**config.mk**
```make
export PLATFORM = ihp-sg13g2
export DESIGN_NAME = branch_sequencer_flat
export DESIGN_NICKNAME = d
export VERILOG_FILES = /design/src/rtl/branch_sequencer_if.sv /design/src/rtl/branch_sequencer.sv /design/src/flat_wrapper.sv
export SDC_FILE = /design/constraint.sdc
export NUM_CORES = 1
export LEC_CHECK = 0
export BUFFER_PORTS_ARGS = -buffer_cell sg13g2_buf_2
export CAP_MARGIN = 20
export CORE_ASPECT_RATIO = 0.5
export CORE_UTILIZATION = 57
export DETAILED_ROUTE_END_ITERATION = 10
export GPL_TIMING_DRIVEN = 0
export PLACE_DENSITY = 0.86
export SLEW_MARGIN = 10
export SYNTH_ARGS = -nofsm -noshare
export SYNTH_HDL_FRONTEND = slang
export SYNTH_SLANG_ARGS = --single-unit
```
**constraint.sdc**
```tcl
create_clock -name clk -period 3.55 [get_ports clk]
set_input_delay 0.355 -clock clk [delete_from_list [all_inputs] [get_ports clk]]
set_output_delay 0.355 -clock clk [all_outputs]
set_load 0.01 [all_outputs]
```
**src/rtl/branch_sequencer_if.sv**
```systemverilog
// ----------------------------------------------------------------------------
// branch_sequencer_if
//
// Purpose:
//   Bundles the signals that run between the branch sequencer and the rest of
//   the rv32 pipeline (decode, ALU, fetch, pipeline control). clk and rst are
//   not part of the bundle.
//
// Signal summary:
//   br_valid / br_ready        decode -> sequencer request handshake
//   br_type, br_pc, br_imm     branch request payload
//   alu_valid                  ALU compare flags valid this cycle
//   alu_neg_flag, alu_zero_flag ALU compare flags
//   resolve_valid/_taken       one-cycle resolution pulse and outcome
//   redirect_valid / _ready    sequencer -> fetch redirect handshake
//   redirect_pc                redirect target
//   stall, flush               pipeline hold / squash controls
//
// Modports:
//   master : the pipeline side (drives requests, ALU flags, redirect_ready)
//   slave  : the branch sequencer itself
// ----------------------------------------------------------------------------
interface branch_sequencer_if #(
    parameter int ADDR_W = 32
);
    logic              br_valid;
    logic              br_ready;
    logic [3:0]        br_type;
    logic [ADDR_W-1:0] br_pc;
    logic [ADDR_W-1:0] br_imm;

    logic              alu_valid;
    logic              alu_neg_flag;
    logic              alu_zero_flag;

    logic              resolve_valid;
    logic              resolve_taken;

    logic              redirect_valid;
    logic              redirect_ready;
    logic [ADDR_W-1:0] redirect_pc;

    logic              stall;
    logic              flush;

    modport master (
        output br_valid,
        output br_type,
        output br_pc,
        output br_imm,
        output alu_valid,
        output alu_neg_flag,
        output alu_zero_flag,
        output redirect_ready,
        input  br_ready,
        input  resolve_valid,
        input  resolve_taken,
        input  redirect_valid,
        input  redirect_pc,
        input  stall,
        input  flush
    );

    modport slave (
        input  br_valid,
        input  br_type,
        input  br_pc,
        input  br_imm,
        input  alu_valid,
        input  alu_neg_flag,
        input  alu_zero_flag,
        input  redirect_ready,
        output br_ready,
        output resolve_valid,
        output resolve_taken,
        output redirect_valid,
        output redirect_pc,
        output stall,
        output flush
    );
endinterface

```
**src/rtl/branch_sequencer.sv**
```systemverilog
// ----------------------------------------------------------------------------
// branch_sequencer
//
// Purpose:
//   Multi-cycle controller that resolves conditional branches for the rv32
//   core. A branch request from decode is accepted in IDLE, the sequencer then
//   waits for the ALU compare flags, evaluates the condition, pulses a resolve
//   indication and, when taken, redirects fetch through a valid/ready
//   handshake followed by a fixed-length flush window. stall is held for the
//   whole time a branch is outstanding.
//
// Parameters:
//   ADDR_W       width of PC, immediate and redirect target
//   FLUSH_CYCLES number of cycles flush is high after an accepted redirect
//                (0 = no flush window at all)
//
// Ports:
//   clk  clock
//   rst  synchronous active-high reset
//   bus  branch_sequencer_if.slave, see the interface for the signal list
//
// Branch type encoding (br_type):
//   0 none, 1 eq (zero), 2 ne (!zero), 3 lt (neg), 4 gt (!neg && !zero),
//   5..15 none
// ----------------------------------------------------------------------------
module branch_sequencer #(
    parameter int ADDR_W       = 32,
    parameter int FLUSH_CYCLES = 2
) (
    input  logic                clk,
    input  logic                rst,
    branch_sequencer_if.slave   bus
);

    // ------------------------------------------------------------------------
    // Types and constants
    // ------------------------------------------------------------------------
    typedef enum logic [1:0] {
        ST_IDLE     = 2'd0,
        ST_EVAL     = 2'd1,
        ST_REDIRECT = 2'd2,
        ST_FLUSH    = 2'd3
    } state_e;

    typedef enum logic [3:0] {
        BR_NONE = 4'd0,
        BR_EQ   = 4'd1,
        BR_NE   = 4'd2,
        BR_LT   = 4'd3,
        BR_GT   = 4'd4
    } br_type_e;

    // The counter only ever holds FLUSH_CYCLES-1 down to 0, and it still needs
    // at least one bit when the flush window is disabled.
    localparam int CNT_W = (FLUSH_CYCLES > 1) ? $clog2(FLUSH_CYCLES) : 1;
    localparam logic [CNT_W-1:0] FLUSH_LOAD =
        (FLUSH_CYCLES > 0) ? CNT_W'(FLUSH_CYCLES - 1) : '0;

    // ------------------------------------------------------------------------
    // Condition evaluation
    // ------------------------------------------------------------------------
    function automatic logic is_branch(input logic [3:0] t);
        return (t >= 4'd1) && (t <= 4'd4);
    endfunction

    // gt is strict: a result that is both negative and zero (not physically
    // meaningful, but possible on the flag wires) must not take the branch.
    function automatic logic branch_taken(
        input br_type_e t,
        input logic     neg,
        input logic     zero
    );
        logic taken;
        taken = 1'b0;
        case (t)
            BR_EQ:   taken = zero;
            BR_NE:   taken = !zero;
            BR_LT:   taken = neg;
            BR_GT:   taken = !neg && !zero;
            default: taken = 1'b0;
        endcase
        return taken;
    endfunction

    // ------------------------------------------------------------------------
    // State and datapath registers
    // ------------------------------------------------------------------------
    state_e            state_q,         state_d;
    br_type_e          br_type_q,       br_type_d;
    logic [ADDR_W-1:0] target_q,        target_d;
    logic [CNT_W-1:0]  flush_cnt_q,     flush_cnt_d;
    logic              resolve_valid_q, resolve_valid_d;
    logic              resolve_taken_q, resolve_taken_d;

    logic              eval_taken;

    // NOTE: sequential state uses non-blocking (<=) so every flop samples the
    // pre-edge value of every other flop; blocking here would create
    // order-dependent simulation and a mismatch against synthesis.
    always_ff @(posedge clk) begin
        if (rst) begin
            state_q         <= ST_IDLE;
            br_type_q       <= BR_NONE;
            target_q        <= '0;
            flush_cnt_q     <= '0;
            resolve_valid_q <= 1'b0;
            resolve_taken_q <= 1'b0;
        end else begin
            state_q         <= state_d;
            br_type_q       <= br_type_d;
            target_q        <= target_d;
            flush_cnt_q     <= flush_cnt_d;
            resolve_valid_q <= resolve_valid_d;
            resolve_taken_q <= resolve_taken_d;
        end
    end

    // ------------------------------------------------------------------------
    // Next-state and datapath update
    // ------------------------------------------------------------------------
    assign eval_taken = branch_taken(br_type_q, bus.alu_neg_flag, bus.alu_zero_flag);

    // NOTE: every signal written in this block gets a default first, so no
    // path through the case leaves it unassigned and no latch is inferred.
    always_comb begin
        state_d         = state_q;
        br_type_d       = br_type_q;
        target_d        = target_q;
        flush_cnt_d     = flush_cnt_q;
        resolve_valid_d = 1'b0;
        resolve_taken_d = 1'b0;

        case (state_q)
            ST_IDLE: begin
                // br_ready is 1 in IDLE, so br_valid alone completes the
                // handshake. Non-branch types are consumed without leaving
                // IDLE; alu_valid is meaningless here and not looked at.
                if (bus.br_valid && is_branch(bus.br_type)) begin
                    br_type_d = br_type_e'(bus.br_type);
                    target_d  = bus.br_pc + bus.br_imm;   // wraps mod 2^ADDR_W
                    state_d   = ST_EVAL;
                end
            end

            ST_EVAL: begin
                // Resolve pulse and the REDIRECT state appear on the same
                // edge, so resolve_valid and redirect_valid rise together.
                if (bus.alu_valid) begin
                    resolve_valid_d = 1'b1;
                    resolve_taken_d = eval_taken;
                    state_d         = eval_taken ? ST_REDIRECT : ST_IDLE;
                end
            end

            ST_REDIRECT: begin
                if (bus.redirect_ready) begin
                    if (FLUSH_CYCLES > 0) begin
                        state_d     = ST_FLUSH;
                        flush_cnt_d = FLUSH_LOAD;
                    end else begin
                        state_d = ST_IDLE;
                    end
                end
            end

            ST_FLUSH: begin
                // Counter is loaded with FLUSH_CYCLES-1 and the state exits on
                // the cycle it reads 0, giving exactly FLUSH_CYCLES flush cycles.
                if (flush_cnt_q == '0) begin
                    state_d = ST_IDLE;
                end else begin
                    flush_cnt_d = flush_cnt_q - CNT_W'(1);
                end
            end

            default: begin
                state_d = ST_IDLE;
            end
        endcase
    end

    // ------------------------------------------------------------------------
    // Outputs
    // ------------------------------------------------------------------------
    // redirect_pc reads the latched target directly; it only changes on a
    // request acceptance in IDLE, so it is stable for the whole REDIRECT wait.
    always_comb begin
        bus.br_ready       = (state_q == ST_IDLE);
        bus.stall          = (state_q != ST_IDLE);
        bus.redirect_valid = (state_q == ST_REDIRECT);
        bus.flush          = (state_q == ST_FLUSH);
        bus.resolve_valid  = resolve_valid_q;
        bus.resolve_taken  = resolve_taken_q;
        bus.redirect_pc    = target_q;
    end

    // ------------------------------------------------------------------------
    // Protocol properties
    // ------------------------------------------------------------------------
    // A stalled redirect must keep its request and target until fetch accepts.
    redirect_hold_a : assert property (
        @(posedge clk) disable iff (rst)
        (bus.redirect_valid && !bus.redirect_ready && !rst)
            |=> (bus.redirect_valid && $stable(bus.redirect_pc))
    );

    // The resolve indication is strictly a single-cycle pulse.
    resolve_pulse_a : assert property (
        @(posedge clk) disable iff (rst)
        (bus.resolve_valid && !rst) |=> !bus.resolve_valid
    );

endmodule

```
**src/flat_wrapper.sv**
```systemverilog
// flat-port wrapper written by rule: the top's interface ports become plain ports
module branch_sequencer_flat 
#(
    parameter int ADDR_W       = 32,
    parameter int FLUSH_CYCLES = 2
)
  (clk, rst, bus_br_valid, bus_br_type, bus_br_pc, bus_br_imm, bus_alu_valid, bus_alu_neg_flag, bus_alu_zero_flag, bus_redirect_ready, bus_br_ready, bus_resolve_valid, bus_resolve_taken, bus_redirect_valid, bus_redirect_pc, bus_stall, bus_flush);
  branch_sequencer_if #(.ADDR_W(ADDR_W)) bus_i ();
  input  logic clk;
  input  logic rst;
  input wire logic [$bits(bus_i.br_valid)-1:0] bus_br_valid;
  input wire logic [$bits(bus_i.br_type)-1:0] bus_br_type;
  input wire logic [$bits(bus_i.br_pc)-1:0] bus_br_pc;
  input wire logic [$bits(bus_i.br_imm)-1:0] bus_br_imm;
  input wire logic [$bits(bus_i.alu_valid)-1:0] bus_alu_valid;
  input wire logic [$bits(bus_i.alu_neg_flag)-1:0] bus_alu_neg_flag;
  input wire logic [$bits(bus_i.alu_zero_flag)-1:0] bus_alu_zero_flag;
  input wire logic [$bits(bus_i.redirect_ready)-1:0] bus_redirect_ready;
  output wire logic [$bits(bus_i.br_ready)-1:0] bus_br_ready;
  output wire logic [$bits(bus_i.resolve_valid)-1:0] bus_resolve_valid;
  output wire logic [$bits(bus_i.resolve_taken)-1:0] bus_resolve_taken;
  output wire logic [$bits(bus_i.redirect_valid)-1:0] bus_redirect_valid;
  output wire logic [$bits(bus_i.redirect_pc)-1:0] bus_redirect_pc;
  output wire logic [$bits(bus_i.stall)-1:0] bus_stall;
  output wire logic [$bits(bus_i.flush)-1:0] bus_flush;
  assign bus_i.br_valid = bus_br_valid;
  assign bus_i.br_type = bus_br_type;
  assign bus_i.br_pc = bus_br_pc;
  assign bus_i.br_imm = bus_br_imm;
  assign bus_i.alu_valid = bus_alu_valid;
  assign bus_i.alu_neg_flag = bus_alu_neg_flag;
  assign bus_i.alu_zero_flag = bus_alu_zero_flag;
  assign bus_i.redirect_ready = bus_redirect_ready;
  assign bus_br_ready = bus_i.br_ready;
  assign bus_resolve_valid = bus_i.resolve_valid;
  assign bus_resolve_taken = bus_i.resolve_taken;
  assign bus_redirect_valid = bus_i.redirect_valid;
  assign bus_redirect_pc = bus_i.redirect_pc;
  assign bus_stall = bus_i.stall;
  assign bus_flush = bus_i.flush;
  branch_sequencer #(.ADDR_W(ADDR_W), .FLUSH_CYCLES(FLUSH_CYCLES)) u_core (.clk(clk), .rst(rst), .bus(bus_i));
endmodule
```
==> results of run 1 <==
power by group through the flow:
| stage | registers [mW] | clock network, mW | logic [mW] |
|---|---|---|---|
| after floorplan | 0.670 | 0 | 0.188 |
| after detailed placement | 0.667 | 0 | 0.286 |
| after CTS | 0.661 | 0.322 | 0.287 |
| after global routing | 0.663 | 0.339 | 0.321 |
| after global placement | 0.666 | 0 | 0.274 |
| final | 0.661 | 0.317 | 0.290 |
metrics by stage:
step | cells | util, % | worst slack [ns]
after floorplan | 539 | - | 1.64
after global placement | 635 | 71.6 | 1.25
after detailed placement | 648 | 72.4 | 1.12
after CTS | 664 | 74.7 | 1.31
after global routing | 664 | 74.7 | 1.04
final | 664 | 74.7 | 1.26
registers in the layout, summed over array words and instances, names as in the netlist:
name,cells
u_core.bus.redirect_pc,32
u_core.bus.resolve_valid,1
u_core.bus.resolve_taken,1
u_core.flush_cnt_q,1
u_core.br_type_q,4
u_core.state_q,2
cells in the mapped netlist, types with 3 or more instances:
library cell / number / share of area [%]
inv_1: 26 / 2.1
nor4_1: 3 / 0.49
o21ai_1: 35 / 4.7
and2_1: 10 / 1.4
mux2_1: 4 / 1.1
buf_4: 3 / 0.65
nor3_1: 19 / 2.6
a221oi_1: 14 / 3.0
or2_1: 6 / 0.81
nor2_1: 55 / 6.0
a21o_1: 12 / 2.3
buf_8: 15 / 5.3
nand3b_1: 3 / 0.57
a22oi_1: 13 / 2.1
buf_1: 14 / 1.5
xnor2_1: 39 / 8.4
xor2_1: 18 / 3.9
dfrbpq_1: 41 / 30
nand4_1: 5 / 0.81
nand2_1: 70 / 7.6
a21oi_1: 47 / 6.4
nand3_1: 12 / 1.6
and3_1: 6 / 1.1
or3_1: 7 / 1.3
or2_2: 4 / 0.65
worst paths after layout:
check                      startpoint                          to  slack, ns  cells after the start
setup / recovery         bus_br_pc[6]  u_core.bus.redirect_pc[21]       1.26                     13
hold / removal    u_core.br_type_q[3]    u_core.bus.resolve_taken       0.28                      1
setup reg to reg    u_core.state_q[1]  u_core.bus.redirect_pc[13]       1.97                     10
hold reg to reg   u_core.br_type_q[3]    u_core.bus.resolve_taken       0.28                      1
cell usage in the layout, fill, tap and decap left out, types with 3 or more instances in the layout:
cell,count
buf_8,24
nand3b_1,3
buf_1,27
xor2_1,18
or2_1,6
nand4_1,5
nor3_1,19
buf_4,3
xnor2_1,39
tiehi,41
o21ai_1,35
or2_2,4
mux2_1,4
a21o_1,12
inv_1,33
a21oi_1,47
nand2_1,70
or3_1,7
and2_1,10
nand3_1,12
a221oi_1,14
nor2_1,55
and3_1,6
nor4_1,3
buf_2,97
dfrbpq_1,41
a22oi_1,13
critical path: stages:
cell      delay [ns]
buf_8           0.05
buf_1           0.15
a22oi_1         0.16
and4_2          0.14
a221oi_1        0.22
a21o_2          0.20
a22oi_1         0.12
o21ai_1         0.12
nand4_1         0.29
a221oi_1        0.23
or3_1           0.14
nand3_1         0.10
a21oi_2         0.07
per-layer routing:
| layer | track usage, % | vias to the layer above |
|---|---|---|
| Metal3 | 14.5 | 120 |
| Metal1 | - | 2020 |
| Metal2 | 24.6 | 1573 |
| Metal5 | 0 | - |
| Metal4 | 0.264 | 2 |
kinds of logic after synthesis:
group | share of synthesized area (%)
AOI/OAI and AO/OA | 18.9
DFF | 29.9
and+or+nand+nor | 27.1
other | 0.108
xor gates and xnor gates | 12.3
muxes | 1.65
buffers and inverters | 9.90
area by class of cell:
class	instances	area, sq um	share of cell area (%)
buffer	33	508	6.19
sequential	41	2010	24.5
inverter	28	156	1.90
clock buffer	9	212	2.58
clock inverter	7	38.1	0.464
timing repair buffer	109	965	11.8
tie	41	298	3.62
multi-input combinational	396	4030	49.0
==> impl_metrics.csv, run 1 <==
group,metric,value,unit
timing,slew_violations,0,
power,power_density,154,nW/um^2
setup_path,critPathLaunchType,"input pin",
power,intPower,0.979,mW
route,routed_wl,14.8,mm
floorplanning,nWellTaps,0,
logic_synthesis,syn_area,6710,sq um
clock_tree,clk_path_buf_depth,2,
global_routing,grt_max_degree,9,
clock_tree,clock_latency,0.17,ns
route,drt_iter0_markers,228,
placed_design,portBuffers,96,
logic_synthesis,synth_top_flop_cell,"dfrbpq_1",
route,wl_metal2,7.89,mm
floorplanning,die_area,21000,sq um
final_layout,insertedDiodeCount,0,
final_layout,design_area,8210,sq um
route,viasPerCell,5.59,
power,power_frac_seq,52.2,%
timing,finalHoldViolCount,0,
final_layout,n_fill_cell,547,
route,wl_metal4,602,um
global_routing,grt_usage,9.51,%
floorplanning,initial_core_util,61.0,%
setup_path,critPathMaxFanout,8,
power,power,1.27,mW
timing,timing.hold.ws,0.281,ns
final_layout,drive_gt1_share,20.6,%
clock_tree,clk_pin_slew_worst_paths,0.03,ns
logic_synthesis,ys_types,37,
route,topRoutingLayerUsed,"Metal5",
global_routing,grt_pass1_vias,3741,
power,switchingPower,0.288,mW
timing,fmax,436,MHz
clock_tree,hold_buffers,0,
setup_path,crit_required,3.60,ns
global_routing,grt_first_pass_wirelength,23.3,mm
final_layout,area_delta_synth_final,22.5,%
timing,relSlewSlack,86.4,%
timing,fin_crit_sh,64.6,%
route,wl_per_cell,22.3,um
logic_synthesis,ys_seq_area_share,29.9,%
floorplanning,fp.dieH,112,um
timing,finalSetupTns,0,ns
global_routing,grt_antenna_before_repair,0,
run_status,status,"complete, no violations",
clock_tree,post-cts-setup-buffers,0,
power,comb_power_share,22.8,%
timing,worstMarginPinSlew,0.340,ns
final_layout,nNetsFinal,734,
power,p_sw_share,22.7,%
route,route.detailed.drc,0,
floorplanning,fp-row-count,19,
timing,setup_viol,0,
floorplanning,die_w,188,um
timing,rsz0062_at_grt,"false",
route,wl_metal3,6.31,mm
clock_tree,cts_tree,"done",
clock_tree,htreeDepth,3,
floorplanning,core-area,11000,sq um
setup_path,arrival,2.34,ns
logic_synthesis,syn_avg_cell_area,13.4,sq um
logic_synthesis,synth_cells,499,
logic_synthesis,synth-seq-cells,41,
clock_tree,cts.sinks,41,
logic_synthesis,synth_warnings,1,
route,antenna_left,0,
route,routed-via-count,3715,
power,power_frac_clock,25.0,%
clock_tree,post_cts_resized,0,
timing,drv_fanout,0,
floorplanning,io_pins,113,
power,max-vdd-ir-drop,0.00474,V
timing,period_needed,2.29,ns
min_path,worst_hold_path_type,"reg -> reg",
placed_design,dp.final_hpwl,12.5,mm
placed_design,place_area,7960,sq um
setup_path,worst-setup-path-type,"in -> reg",
job,maxCapViolations,0,
timing,skew,0.00336,ns
placed_design,gp_congestion,0.512,
clock_tree,cts_buffers,9,
setup_path,end_kind,"flip-flop",
global_routing,gr-total-overflow,0,
route,drt-pass1-iter-count,4,
power,p_leak,220,nW
clock_tree,root_buffer,"buf_8",
No activity file was read; power rests on OpenSTA's default activity.
==> run 2, diff against run 1 <==
- CORE_UTILIZATION: 57 -> 50
- PLACE_DENSITY: 0.86 -> 0.8
- clock period: 3.55 -> 1.9 ns (I/O delays scaled with it)
==> run 2 against run 1 <==
Net effect:
- clock power is 90% higher
- combinational power is 100% higher
- register-to-register slack worse by 1.7 ns
- clock-buffer cell count stayed put
- die area is 10% higher
- final cell count is 4.1% higher
- flip-flop and latch count stayed put
- sequential share of layout area is 1.1 points lower
- critical endpoint is now u_core.bus.redirect_pc[31]
- largest cell class unchanged
==> impl_metrics.csv, run 2 (synthesis gave the netlist of run 1 again) <==
group,metric,value,unit
placed_design,portBuffers,96,
floorplanning,core-area,13000,sq um
setup_path,critPathMaxFanout,5,
final_layout,finalCoreUtilization,66.3,%
power,power_density,281,nW/um^2
setup_path,critPathMaxStageDelay,0.22,ns
timing,finalSetupTns,0,ns
setup_path,critPathLaunchType,"input pin",
global_routing,grt_usage,8.35,%
clock_tree,htreeDepth,3,
setup_path,crit_chain,"buf_2 > inv_1 > a221oi_1 > o21ai_1 > a221oi_1 > buf_2 > and2_2 > a21o_1 > a221oi_1 > nor4_2 > nand3b_1 > and4_1",
route,wl_metal2,8.21,mm
route,routed-via-count,3871,
route,drt-pass1-iter-count,4,
placed_design,place_ws,-0.383,ns
timing,slew_violations,0,
final_layout,final_cell_mix,"buf_2 (92), nand2_1 (69), nor2_1 (54)",
setup_path,cp_common_cell,"a221oi_1",
route,drt_iter0_markers,168,
floorplanning,die_area,23200,sq um
setup_path,arrival,1.86,ns
timing,drv_fanout,0,
placed_design,dp.final_hpwl,12.3,mm
timing,fmax,550,MHz
power,p_leak,322,nW
global_routing,grt_max_degree,9,
timing,rsz0062_at_grt,"true",
final_layout,layout_commonest_cell,"buf_2",
route,wl_per_cell,22.1,um
clock_tree,clk_path_buf_depth,2,
final_layout,largest_reg_flops,32,
timing,finalHoldViolCount,0,
floorplanning,fp-row-count,21,
floorplanning,io_pins,113,
global_routing,grt_first_pass_wirelength,22.7,mm
route,wl_metal4,434,um
route,wl_metal3,6.59,mm
global_routing,grt_pass1_vias,3766,
timing,finalWorstSetupSlack,0.0821,ns
setup_path,crit_required,1.94,ns
global_routing,gr-total-overflow,0,
clock_tree,cts_buffers,9,
power,power,2.42,mW
route,routed_wl,15.2,mm
final_layout,stdcell_count,691,
final_layout,drive_gt1_share,20.8,%
timing,skew,0.00463,ns
final_layout,insertedDiodeCount,0,
floorplanning,initial_core_util,51.8,%
setup_path,crit_slowest_cell,"nor4_2",
min_path,worst_hold_path_type,"in -> reg",
floorplanning,nWellTaps,0,
route,route.detailed.drc,0,
setup_path,end_kind,"flip-flop",
route,antenna_left,0,
job,maxCapViolations,0,
clock_tree,root_buffer,"buf_8",
clock_tree,clk_pin_slew_worst_paths,0.03,ns
power,max-vdd-ir-drop,0.00383,V
setup_path,worst-setup-path-type,"in -> reg",
final_layout,nNetsFinal,761,
final_layout,area_delta_synth_final,28.0,%
route,viasPerCell,5.60,
floorplanning,fp.dieH,117,um
timing,setup_viol,0,
floorplanning,die_w,199,um
placed_design,dp_cells,648,
global_routing,grt_antenna_before_repair,0,
timing,relSlewSlack,90.5,%
run_status,status,"complete, no violations",
timing,worstMarginPinSlew,0.237,ns
placed_design,gp_congestion,0.501,
timing,period_needed,1.82,ns
timing,fin_crit_sh,95.7,%
clock_tree,cts_tree,"done",
clock_tree,clock_latency,0.17,ns
clock_tree,cts.sinks,41,
run 2: changes by cell type in the layout (fill, tap and decap cells not counted), sizes merged:
cell  change
buf      +27
run 2: timing repair:
item	4_1_cts	5_1_grt
hold buffers	0	0
endpoints found under the hold margin	0	0
gates resized for setup	1	18
setup buffers	6	24
pin swaps	6	30
setup endpoints to repair	8	11
run 2: layout make-up:
cell class              count  area [sq um]
multi-input cells         396          4050
tie cells                  41           298
inverters                  28           156
flip-flops and latches     41          2010
clock buffers               9           212
repair buffers            138          1320
fillers                   709          4370
clock inverters             7          38.1
plain buffers              31           506
run 2: path summary, 6_finish.rpt:
check / cells past startpoint / slack, ns / end / startpoint
hold / removal: 3 / 0.20 / u_core.br_type_q[1] / bus_br_type[1]
hold reg to reg: 2 / 0.29 / u_core.bus.redirect_pc[24] / u_core.bus.redirect_pc[24]
setup / recovery: 12 / 0.08 / u_core.bus.redirect_pc[31] / bus_br_imm[14]
setup reg to reg: 10 / 0.25 / u_core.bus.redirect_pc[13] / u_core.state_q[1]
run 2: worst max-delay path, delay by kind of cell:
kind                   cells  cell delay, ns
buffers and inverters      3            0.27
AND/OR/NAND/NOR            4            0.65
AO/OA/AOI/OAI              5            0.74
run 2: metrics by stage:
step           hold WS, ns  instance area, sq um
2_1_floorplan        0.240                  7000
3_3_place_gp         0.277                  7870
3_5_place_dp         0.283                  7960
4_1_cts              0.192                  8260
5_1_grt              0.189                  8590
6_report             0.199                  8590
run 2: report_power, final:
group	total (mW)	internal, mW	switching, mW
logic	0.582	0.281	0.301
registers	1.24	1.22	0.0129
clock network	0.601	0.359	0.242
run 2: layer usage:
layer | vias to the layer above | GRT usage [%] | part of all wire, %
Metal5 | - | 0 | 0.046
Metal4 | 2 | 0 | 2.8
Metal3 | 94 | 13.7 | 43
Metal2 | 1703 | 20.4 | 54
Metal1 | 2072 | - | -
